## config.mk

```make
export PLATFORM = asap7
export DESIGN_NAME = mips150_mem_stage
export DESIGN_NICKNAME = d
export VERILOG_FILES = /design/src/rtl/mips150_mem_stage.sv
export SDC_FILE = /design/constraint.sdc
export NUM_CORES = 1
export LEC_CHECK = 0
export CORE_MARGIN = 1.2
export CORE_UTILIZATION = 41
export CORNER = BC
export CTS_CLUSTER_SIZE = 10
export DETAILED_ROUTE_END_ITERATION = 10
export DONT_BUFFER_PORTS = 1
export GPL_TIMING_DRIVEN = 0
export PLACE_DENSITY = 0.59
export SYNTH_ARGS = -nofsm -noshare
export SYNTH_HDL_FRONTEND = slang
export SYNTH_SLANG_ARGS = --single-unit
```

## constraint.sdc

```tcl
# times in ps, capacitances in fF
create_clock -name clk -period 210 [get_ports clk]
set_clock_uncertainty 5 [all_clocks]
set_input_delay 42 -clock clk [delete_from_list [all_inputs] [get_ports clk]]
set_output_delay 42 -clock clk [all_outputs]
set_load 1 [all_outputs]
```

## src/rtl/mips150_mem_stage.sv

```systemverilog
// MIPS150 memory-access stage: turns decoded load/store controls into a single
// req/ack data-memory transaction, stalling the pipeline until it completes.
module mips150_mem_stage #(
    parameter int ACK_TIMEOUT = 255,
    parameter int DMEM_AW     = 30
) (
    input  logic               clk,
    input  logic               rst_n,
    input  logic               valid_in,
    input  logic               mem_to_reg,
    input  logic [2:0]         mask,
    input  logic [1:0]         mem_write,
    input  logic [31:0]        addr,
    input  logic [31:0]        store_data,
    output logic               stall,
    output logic               load_valid,
    output logic [31:0]        load_data,
    output logic               misaligned,
    output logic               bus_error,
    output logic               dmem_req,
    output logic [3:0]         dmem_we,
    output logic [DMEM_AW-1:0] dmem_addr,
    output logic [31:0]        dmem_wdata,
    input  logic               dmem_ack,
    input  logic [31:0]        dmem_rdata
);

    localparam int CW = (ACK_TIMEOUT > 1) ? $clog2(ACK_TIMEOUT) : 1;

    typedef enum logic [1:0] {IDLE, REQ, WAIT, RESP} state_t;

    localparam logic [1:0] SZ_BYTE = 2'd0;
    localparam logic [1:0] SZ_HALF = 2'd1;
    localparam logic [1:0] SZ_WORD = 2'd2;

    state_t          state;
    logic [CW-1:0]   count;
    logic            ld_q;
    logic            sext_q;
    logic [1:0]      size_q;
    logic [1:0]      off_q;

    logic            is_store;
    logic            mem_op;
    logic            aligned;
    logic            accept;
    logic [1:0]      size_n;
    logic            sext_n;
    logic [3:0]      we_n;
    logic [31:0]     wdata_n;
    logic [7:0]      sel_byte;
    logic [15:0]     sel_half;
    logic [31:0]     fmt;

    // A store always wins over a load; the load mask only matters for loads.
    always_comb begin
        is_store = (mem_write != 2'b00);
        size_n   = SZ_WORD;
        sext_n   = 1'b0;
        if (is_store) begin
            case (mem_write)
                2'b01:   size_n = SZ_BYTE;
                2'b10:   size_n = SZ_HALF;
                default: size_n = SZ_WORD;
            endcase
        end else begin
            case (mask)
                3'b000: begin size_n = SZ_BYTE; sext_n = 1'b1; end
                3'b001: begin size_n = SZ_HALF; sext_n = 1'b1; end
                3'b011: size_n = SZ_BYTE;
                3'b100: size_n = SZ_HALF;
                default: size_n = SZ_WORD;
            endcase
        end

        case (size_n)
            SZ_BYTE: aligned = 1'b1;
            SZ_HALF: aligned = ~addr[0];
            default: aligned = (addr[1:0] == 2'b00);
        endcase

        mem_op = valid_in & (is_store | mem_to_reg);

        we_n    = 4'b0000;
        wdata_n = 32'h0;
        if (is_store) begin
            case (size_n)
                SZ_BYTE: begin
                    we_n    = 4'b1000 >> addr[1:0];
                    wdata_n = {4{store_data[7:0]}};
                end
                SZ_HALF: begin
                    we_n    = addr[1] ? 4'b0011 : 4'b1100;
                    wdata_n = {2{store_data[15:0]}};
                end
                default: begin
                    we_n    = 4'b1111;
                    wdata_n = store_data;
                end
            endcase
        end
    end

    assign accept = (state == IDLE) & mem_op & aligned;

    // Big-endian lane extraction from the word returned with ack.
    always_comb begin
        case (off_q)
            2'd0:    sel_byte = dmem_rdata[31:24];
            2'd1:    sel_byte = dmem_rdata[23:16];
            2'd2:    sel_byte = dmem_rdata[15:8];
            default: sel_byte = dmem_rdata[7:0];
        endcase
        sel_half = off_q[1] ? dmem_rdata[15:0] : dmem_rdata[31:16];
        case (size_q)
            SZ_BYTE: fmt = {{24{sext_q & sel_byte[7]}}, sel_byte};
            SZ_HALF: fmt = {{16{sext_q & sel_half[15]}}, sel_half};
            default: fmt = dmem_rdata;
        endcase
    end

    always_ff @(posedge clk or negedge rst_n) begin
        if (!rst_n) begin
            state      <= IDLE;
            count      <= '0;
            ld_q       <= 1'b0;
            sext_q     <= 1'b0;
            size_q     <= SZ_BYTE;
            off_q      <= 2'b00;
            load_data  <= 32'h0;
            misaligned <= 1'b0;
            bus_error  <= 1'b0;
            dmem_we    <= 4'b0000;
            dmem_addr  <= '0;
            dmem_wdata <= 32'h0;
        end else begin
            misaligned <= 1'b0;
            bus_error  <= 1'b0;
            case (state)
                IDLE: begin
                    if (mem_op && !aligned) begin
                        misaligned <= 1'b1;
                    end else if (accept) begin
                        ld_q       <= ~is_store;
                        sext_q     <= sext_n;
                        size_q     <= size_n;
                        off_q      <= addr[1:0];
                        dmem_we    <= we_n;
                        dmem_addr  <= addr[DMEM_AW+1:2];
                        dmem_wdata <= wdata_n;
                        state      <= REQ;
                    end
                end
                REQ: begin
                    count <= '0;
                    state <= WAIT;
                end
                WAIT: begin
                    // An ack in the final allowed cycle beats the timeout.
                    if (dmem_ack) begin
                        if (ld_q) begin
                            load_data <= fmt;
                        end
                        state <= RESP;
                    end else if ((ACK_TIMEOUT != 0) && (count == CW'(ACK_TIMEOUT - 1))) begin
                        bus_error <= 1'b1;
                        state     <= IDLE;
                    end else begin
                        count <= count + CW'(1);
                    end
                end
                default: begin
                    state <= IDLE;
                end
            endcase
        end
    end

    assign dmem_req   = (state == REQ);
    assign load_valid = (state == RESP) & ld_q;
    assign stall      = accept | (state == REQ) | (state == WAIT);

endmodule

```

==> out/results.txt, run 1 <==
H-tree depth: 4
DP Area: 105.5 um^2
sequential cell area fraction in the yosys report: 0.4539
pre-CTS WS: -26.40 ps
DR WL M4: 324 um
CP Launch Type: flip-flop
CP peak stage delay: 45 ps
reg2reg end: load_data[5]
Max Buffers Root-to-Sink: 2
fmax: 4293 MHz
fin crit period: 232.9 ps
WP data required: 163 ps
WL M3: 1222 um
die area: 315.8 um^2
Static Leak: 58.75 nW
Least-Margin Pin Slew: 241.4 ps
share of layout cells above drive strength 1: 0.4666
R2R setup slack: 8 ps
vias per inst: 7.168
most frequent cells in the layout: 198 x BUFx2, 116 x DFFASRHQNx1, 116 x TIEHIx1
Worst-Skew Late Latency: 61 ps
Pins Over Slew Limit: 0
Netlist Area Pre-Place: 96.87 um^2
clk sink count: 116
Top delay family on crit path: simple AND/OR/NAND/NOR gates
Final Core Density: 0.5417
Detailed Route WL: 2619 um
GRT Total Usage: 0.09765
wl on M2: 889 um
Die W: 17.77 um
Synth Instances: 626
Buffers on Ports: 0
kind of critical path: flip-flop to output port
Core ar.: 231.1 um^2
io pins: 209
Worst slew margin: 0.2456
status: finished with violations
WP buf/inv: 1
Primary FF master, synth: DFFASRHQNx1
Reg-to-Reg Start: state[1]
WHS Endpoint: dmem_wdata[9]
clock root buffer: BUFx4
library cells used by synthesis: 36
setup ws final: -22.93 ps
Pwr Density: 35960 nW/um^2
syn avg cell area: 0.1547 um^2
routability cong.: 0.5647
Worst EP arrival: 186 ps
via count: 7670
failing checks: negative setup slack
TritonRoute pass-1 iters: 4
Hold Slack: 2.555 ps
Routed Antenna Nets: 0
Max Cap Viol: 0
fin crit share: 1.109
Critical Path Slowest Stage Cell: DFFASRHQNx1
Avg WL per Cell: 2.448 um
Final Hold Fails: 0
initial cell density of the core: 0.4192
critical path endpoint category: output port
vias in the first global route: 7290
filler cell count: 1153
grt ovf: 0
pin count of the biggest net entering global routing: 117
DR iter-0 viols: 154
commonest non-fill, non-tap cell in the layout: BUFx2
drt drc: 0
CTS tree: built
Die Ht: 17.77 um
synth warn: 1
first-pass GRT wire length: 3926 um
min-delay src: store_data[9]
total CTS buffers: 17
hold path depth: 3
RSZ-0062 raised after global routing: yes
Layout area overhead: 29.21%
ys async rst share: 1.000
# rows: 56
worst r2r path cells: 7
Sum Neg Setup Slack: -22.93 ps
nets@finish: 1052
CP Launch Point: state[0]
fin area: 125.2 um^2
crit-path cells: AND3x2 -> NAND2x2 -> BUFx6f -> AOI21x1 -> OR3x1
diodes inserted: 0
Final Setup Violations: 1
Reg clk slew, reported paths: 11 ps
maximum VDD drop: 9942 uV
HPWL after DPL: 1873 um
CP max FO: 3
Synth Register Bits: 116
Worst Hold Class: input port to flip-flop
## worst min-delay path, cell delays in order
cell,delay [ps]
BUFx2,11
AO21x1,13
AO22x1,13
## sequential cells by signal, summed over array words and instances (netlist names)
signal / count
dmem_addr: 30
ld_q: 1
sext_q: 1
state: 2
dmem_wdata: 32
count: 8
size_q: 2
off_q: 2
bus_error: 1
load_data: 32
misaligned: 1
dmem_we: 4
## synth_stat cells (3+ instances only)
cell / number / area [um^2]
AND2x2: 29 / 2.537
AND3x1: 9 / 0.7873
AO211x2: 34 / 7.932
AO21x1: 47 / 4.112
AO221x1: 10 / 1.458
AO222x2: 7 / 1.225
AO22x1: 19 / 2.493
AO22x2: 29 / 4.228
AO32x1: 8 / 0.9331
AOI21x1: 5 / 0.5832
AOI22x1: 21 / 3.062
BUFx2: 32 / 2.333
BUFx3: 6 / 0.5249
BUFx6f: 6 / 0.8748
DFFASRHQNx1: 116 / 43.97
INVx1: 115 / 5.030
NAND2x1: 23 / 2.012
NOR2x1: 4 / 0.3499
OA21x2: 51 / 5.205
OA22x2: 8 / 1.166
OA31x2: 7 / 1.531
OAI21x1: 6 / 0.6998
OR2x2: 3 / 0.2624
OR3x1: 8 / 0.6998
OR4x1: 5 / 0.5103
XOR2x2: 4 / 0.6415
## stage by stage
step                      std cells  power (mW)
final                          1070       4.501
after floorplan                 741       3.034
after detailed placement        853       3.262
after global placement          853       3.242
after global routing           1070       4.659
after CTS                      1052       4.489
## how the worst max path moves through the flow
stage / end / slack, ps / cells after the start
detailed placement: stall / -26 / 6
finish: stall / -23 / 5
CTS: stall / -30 / 5
floorplan: stall / -8 / 7
global route: stall / -32 / 5
global placement: stall / -24 / 6
## where the power goes
group          leakage (nW)  switching [mW]  internal (mW)  total (mW)
clock network          5.00           0.362          0.670        1.03
registers              13.6           0.162           1.39        1.55
logic                  40.2           0.989          0.925        1.91
total                  58.8            1.51           2.99        4.50
## logic make-up after synthesis
family / share of synthesized area
AOI/OAI and AO/OA: 0.3635
xor gates and xnor gates: 0.008429
buffers and inverters: 0.09121
DFF: 0.4539
other: 0.0004515
and+or+nand+nor: 0.08248
## cell type report
| type | count | area (um^2) | share of cell area |
|---|---|---|---|
| timing repair buffer | 188 | 14.01 | 0.1119 |
| tie | 116 | 5.074 | 0.04054 |
| tap | 112 | 3.266 | 0.02609 |
| clock buffer | 26 | 4.986 | 0.03984 |
| sequential | 116 | 43.97 | 0.3513 |
| multi-input combinational | 349 | 44.22 | 0.3533 |
| clock inverter | 5 | 0.4082 | 0.003262 |
| inverter | 116 | 5.147 | 0.04112 |
| buffer | 42 | 4.082 | 0.03262 |
## what timing repair did
| item | CTS | global route |
|---|---|---|
| pin swaps | 4 | 3 |
| endpoints found under the setup margin | 48 | 40 |
| cloned | 0 | 1 |
| setup buffers | 8 | 5 |
| hold endpoints to repair | 213 | 14 |
| hold buffers | 160 | 14 |
## metal layers
layer / up-vias / global-route usage / part of all wire
M4: 173 / 0.04767 / 0.12
M2: 4145 / 0.2000 / 0.34
M1: 2719 / - / -
M6: 0 / 0 / 0
M3: 631 / 0.1900 / 0.47
M5: 2 / 0.04442 / 0.070
M7: - / 0 / 0
No activity file was read; power rests on OpenSTA's default activity.
==> inputs of run 2 (changes only) <==
CORE_UTILIZATION = 50   (was 41)
PLACE_DENSITY = 0.69   (was 0.59)
==> run 2 against run 1 <==
Compared with the run above: the flow still finishes with violations (negative setup slack); first-iteration DRC count up 25%; combinational power about the same; clock power down 9%; total power down 2.0%; clock-buffer cell count down 7; core utilization up 13 points; setup slack worse by 2.4 ps; design area down 0.28%; via count up 0.89%; worst hold slack better by 0.24 ps; critical endpoint unchanged; largest cell class unchanged.
==> out/results.txt, run 2 (synthesized netlist as in run 1, its figures left out) <==
Least-Margin Pin Slew: 222.0 ps
Avg WL per Cell: 2.407 um
total CTS buffers: 17
DP Area: 105.1 um^2
nets@finish: 1058
fin crit period: 235.4 ps
DR iter-0 viols: 192
Buffers on Ports: 0
critical path endpoint category: output port
fin cells: 1065
Worst Hold Class: input port to flip-flop
vias in the first global route: 7301
GRT Total Usage: 0.1158
Worst EP arrival: 188 ps
RSZ-0062 raised after global routing: yes
maximum VDD drop: 9612 uV
Pins Over Slew Limit: 0
Routed Antenna Nets: 0
Core ar.: 186.6 um^2
diodes inserted: 0
Static Leak: 58.20 nW
Worst-Skew Late Latency: 62 ps
share of layout cells above drive strength 1: 0.4653
min-delay src: store_data[14]
Final Setup Violations: 2
most frequent cells in the layout: 204 x BUFx2, 116 x DFFASRHQNx1, 116 x TIEHIx1
routability cong.: 0.6045
CTS tree: built
Hold Slack: 2.796 ps
fmax: 4249 MHz
Final Core Density: 0.6688
Die Ht: 16.32 um
Sum Neg Setup Slack: -28.50 ps
kind of critical path: flip-flop to output port
clock root buffer: BUFx4
worst r2r path cells: 7
clk sink count: 116
crit-path cells: AND3x1 -> NAND2x1 -> BUFx6f -> AOI21x1 -> OR3x1
Power, Total: 4.411 mW
Reg clk slew, reported paths: 12 ps
die area: 266.3 um^2
status: finished with violations
# rows: 50
fin crit share: 1.121
Max Cap Viol: 0
filler cell count: 856
Layout area overhead: 28.85%
Pwr Density: 35340 nW/um^2
WHS Endpoint: dmem_wdata[14]
pin count of the biggest net entering global routing: 117
fin area: 124.8 um^2
Top Registers: dmem_wdata: 32 flops, load_data: 32 flops, dmem_addr: 30 flops
HPWL after DPL: 1786 um
CP max FO: 3
CP peak stage delay: 45 ps
H-tree depth: 4
wl on M2: 757 um
R2R setup slack: 5 ps
grt ovf: 0
Detailed Route WL: 2563 um
Worst slew margin: 0.3063
hold path depth: 3
vias per inst: 7.266
failing checks: negative setup slack
pre-CTS WS: -23.79 ps
via count: 7738
Max Buffers Root-to-Sink: 2
WL M3: 1254 um
CP Launch Type: flip-flop
register area: 43.97 um^2
Die W: 16.32 um
initial cell density of the core: 0.5191
commonest non-fill, non-tap cell in the layout: BUFx2
Final Hold Fails: 0
setup ws final: -25.37 ps
reg2reg end: dmem_addr[15]
WP data required: 163 ps
drt drc: 0
TritonRoute pass-1 iters: 4
placed insts: 841
first-pass GRT wire length: 3879 um
io pins: 209
DR WL M4: 368 um
Critical Path Slowest Stage Cell: DFFASRHQNx1
Reg-to-Reg Start: state[0]
combined area of the multi-input logic cells: 44.08 um^2
## run 2: final cells by class
type	instances	area share
tap	100	0.02336
timing repair buffer	193	0.1155
multi-input combinational	349	0.3531
clock inverter	13	0.01121
inverter	116	0.04100
sequential	116	0.3523
clock buffer	19	0.02979
buffer	43	0.03306
tie	116	0.04065
## run 2: how the worst max path moves through the flow
stage                 start  slack, ps     to  cells past startpoint
6_report           state[0]        -25  stall                      5
3_5_place_dp   mem_write[0]        -24  stall                      6
5_1_grt            state[0]        -35  stall                      5
3_3_place_gp   mem_write[1]        -23  stall                      7
4_1_cts            state[0]        -31  stall                      5
2_1_floorplan  mem_write[0]         -8  stall                      7
## run 2: critical path: cells and delay by family (launching register included)
kind                   cells  cell delay (ps)
buffers and inverters      1               14
AOI/OAI and AO/OA          1                8
DFF                        1               45
and+or+nand+nor            3               58
## run 2: repair_timing
action,4_1_cts,5_1_grt
endpoints found under the setup margin,46,49
cloned,0,1
pin swaps,3,4
hold buffers,167,12
hold endpoints to repair,213,15
setup buffers,8,5
## run 2: power breakdown
group	internal, mW	switching (mW)
clock network	0.531	0.404
registers	1.39	0.163
logic	0.931	0.988
total	2.85	1.56
## run 2: per-layer routing
layer,vias up,global-route usage
M1,2731,-
M2,4079,0.2254
M3,740,0.2366
M4,186,0.05967
M5,2,0.04698
M6,0,0
M7,-,0
==> inputs of run 3 (changes only) <==
CORE_UTILIZATION = 46   (was 50)
PLACE_DENSITY = 0.65   (was 0.69)
==> run 3 against run 2 <==
Compared with the run above: sequential power is essentially flat; clock-buffer cell count grew 5; global-route usage is 1.0 points lower; critical endpoint unchanged; critical path depth stayed put; die area rose by 7.4%; the run still ends with negative setup slack unresolved; total power is 0.17% higher.
==> out/results.txt, run 3 (synthesized netlist as in run 1, its figures left out) <==
status: finished with violations
failing checks: negative setup slack
Buffers on Ports: 0
P_int: 2.915 mW
Final Core Density: 0.6059
Pwr Density: 35340 nW/um^2
Detailed Route WL: 2551 um
drt drc: 0
Reg clk slew, reported paths: 11 ps
wl on M2: 794 um
Sum Neg Setup Slack: -31.89 ps
vias per inst: 7.212
RSZ-0062 raised after global routing: yes
Die Ht: 16.91 um
Max Cap Viol: 0
Max Buffers Root-to-Sink: 2
CTS tree: built
Worst slew margin: 0.3155
TritonRoute pass-1 iters: 4
H-tree depth: 4
die area: 286.0 um^2
Reg-to-Reg Start: state[0]
WL M3: 1261 um
diodes inserted: 0
net load switching power: 1.503 mW
first-pass GRT wire length: 3758 um
Core ar.: 206.3 um^2
Worst Hold Class: input port to asynchronous set/reset pin
kind of critical path: flip-flop to output port
HPWL after DPL: 1800 um
Layout area overhead: 29.05%
worst r2r path cells: 7
share of layout cells above drive strength 1: 0.4647
fin crit period: 241.9 ps
CP max FO: 5
GRT Total Usage: 0.1053
# rows: 53
fin crit share: 1.152
pre-CTS WS: -25.07 ps
Top Registers: dmem_wdata: 32 flops, load_data: 32 flops, dmem_addr: 30 flops
Static Leak: 58.31 nW
Net Sw Frac: 0.3402
Final Hold Fails: 0
Final Setup Violations: 1
initial cell density of the core: 0.4695
clock root buffer: BUFx4
pin count of the biggest net entering global routing: 117
Routed Antenna Nets: 0
fin area: 125.0 um^2
total CTS buffers: 17
DR iter-0 viols: 137
maximum VDD drop: 9013 uV
Combinational Power Share: 0.425
WP data required: 163 ps
grt ovf: 0
most frequent cells in the layout: 205 x BUFx2, 116 x DFFASRHQNx1, 116 x TIEHIx1
CP Launch Type: flip-flop
Avg WL per Cell: 2.389 um
routability cong.: 0.5771
clk sink count: 116
Sequential Power Share: 0.352
Worst EP arrival: 195 ps
setup ws final: -31.89 ps
DR WL M4: 333 um
Worst-Skew Late Latency: 63 ps
vias in the first global route: 7151
fmax: 4134 MHz
Pins Over Slew Limit: 0
reg2reg end: dmem_wdata[5]
Least-Margin Pin Slew: 219.0 ps
io pins: 209
via count: 7702
clock share of power: 0.223
DP Area: 105.3 um^2
critical path endpoint category: output port
Die W: 16.91 um
nets@finish: 1057
R2R setup slack: 7 ps
commonest non-fill, non-tap cell in the layout: BUFx2
-- run 3: cell count changes in the layout (fill, tap and decap cells not counted), moves of 2 or more --
cell | before | now
INVx5 | 5 | 1
BUFx12 | 0 | 2
BUFx4f | 0 | 2
BUFx8 | 3 | 5
-- run 3: layout make-up --
type | count | area [um^2]
multi-input combinational | 349 | 44.21
inverter | 116 | 5.118
timing repair buffer | 192 | 14.27
clock buffer | 24 | 4.607
tie | 116 | 5.074
tap | 106 | 3.091
sequential | 116 | 43.97
fill | 1022 | 81.31
buffer | 43 | 4.155
clock inverter | 6 | 0.5103
-- run 3: per-stage QoR --
stage          instances  hold slack (ps)  total power [mW]
4_1_cts             1042          0.09317             4.397
6_report            1068            1.718             4.418
3_3_place_gp         847            28.06             3.231
2_1_floorplan        741            20.10             3.034
3_5_place_dp         847            27.96             3.252
5_1_grt             1068           0.2579             4.556
-- run 3: power groups by stage --
stage / Combinational, mW / Sequential (mW) / Clock (mW)
6_report: 1.88 / 1.56 / 0.985
5_1_grt: 1.97 / 1.57 / 1.02
4_1_cts: 1.85 / 1.56 / 0.986
2_1_floorplan: 1.47 / 1.56 / 0
3_5_place_dp: 1.67 / 1.58 / 0
3_3_place_gp: 1.65 / 1.58 / 0
-- run 3: per-layer routing --
layer,up-vias,GRT usage,part of all wire
M7,-,0,0
M1,2727,-,-
M5,0,0.03798,0.064
M6,0,0,0
M4,170,0.05144,0.13
M3,660,0.2134,0.49
M2,4145,0.2138,0.31
-- run 3: timing repair --
action	in CTS	in global routing
gates cloned	1	0
hold buffers	158	24
pin swaps	3	3
setup buffers	6	3
endpoints found under the setup margin	48	35
endpoints found under the hold margin	213	27
-- run 3: critical path, cell delays in order (launching register included) --
cell and delay, ps:
DFFASRHQNx1 50, AND3x1 21, NAND2x1 13, BUFx6f 14, AOI21x1 9, OR3x1 24
-- run 3: worst max path at each step --
stage	slack, ps	start	to
2_1_floorplan	-8	mem_write[0]	stall
3_3_place_gp	-24	mem_write[1]	stall
3_5_place_dp	-25	mem_write[1]	stall
4_1_cts	-36	state[0]	stall
5_1_grt	-42	state[0]	stall
6_report	-32	state[0]	stall
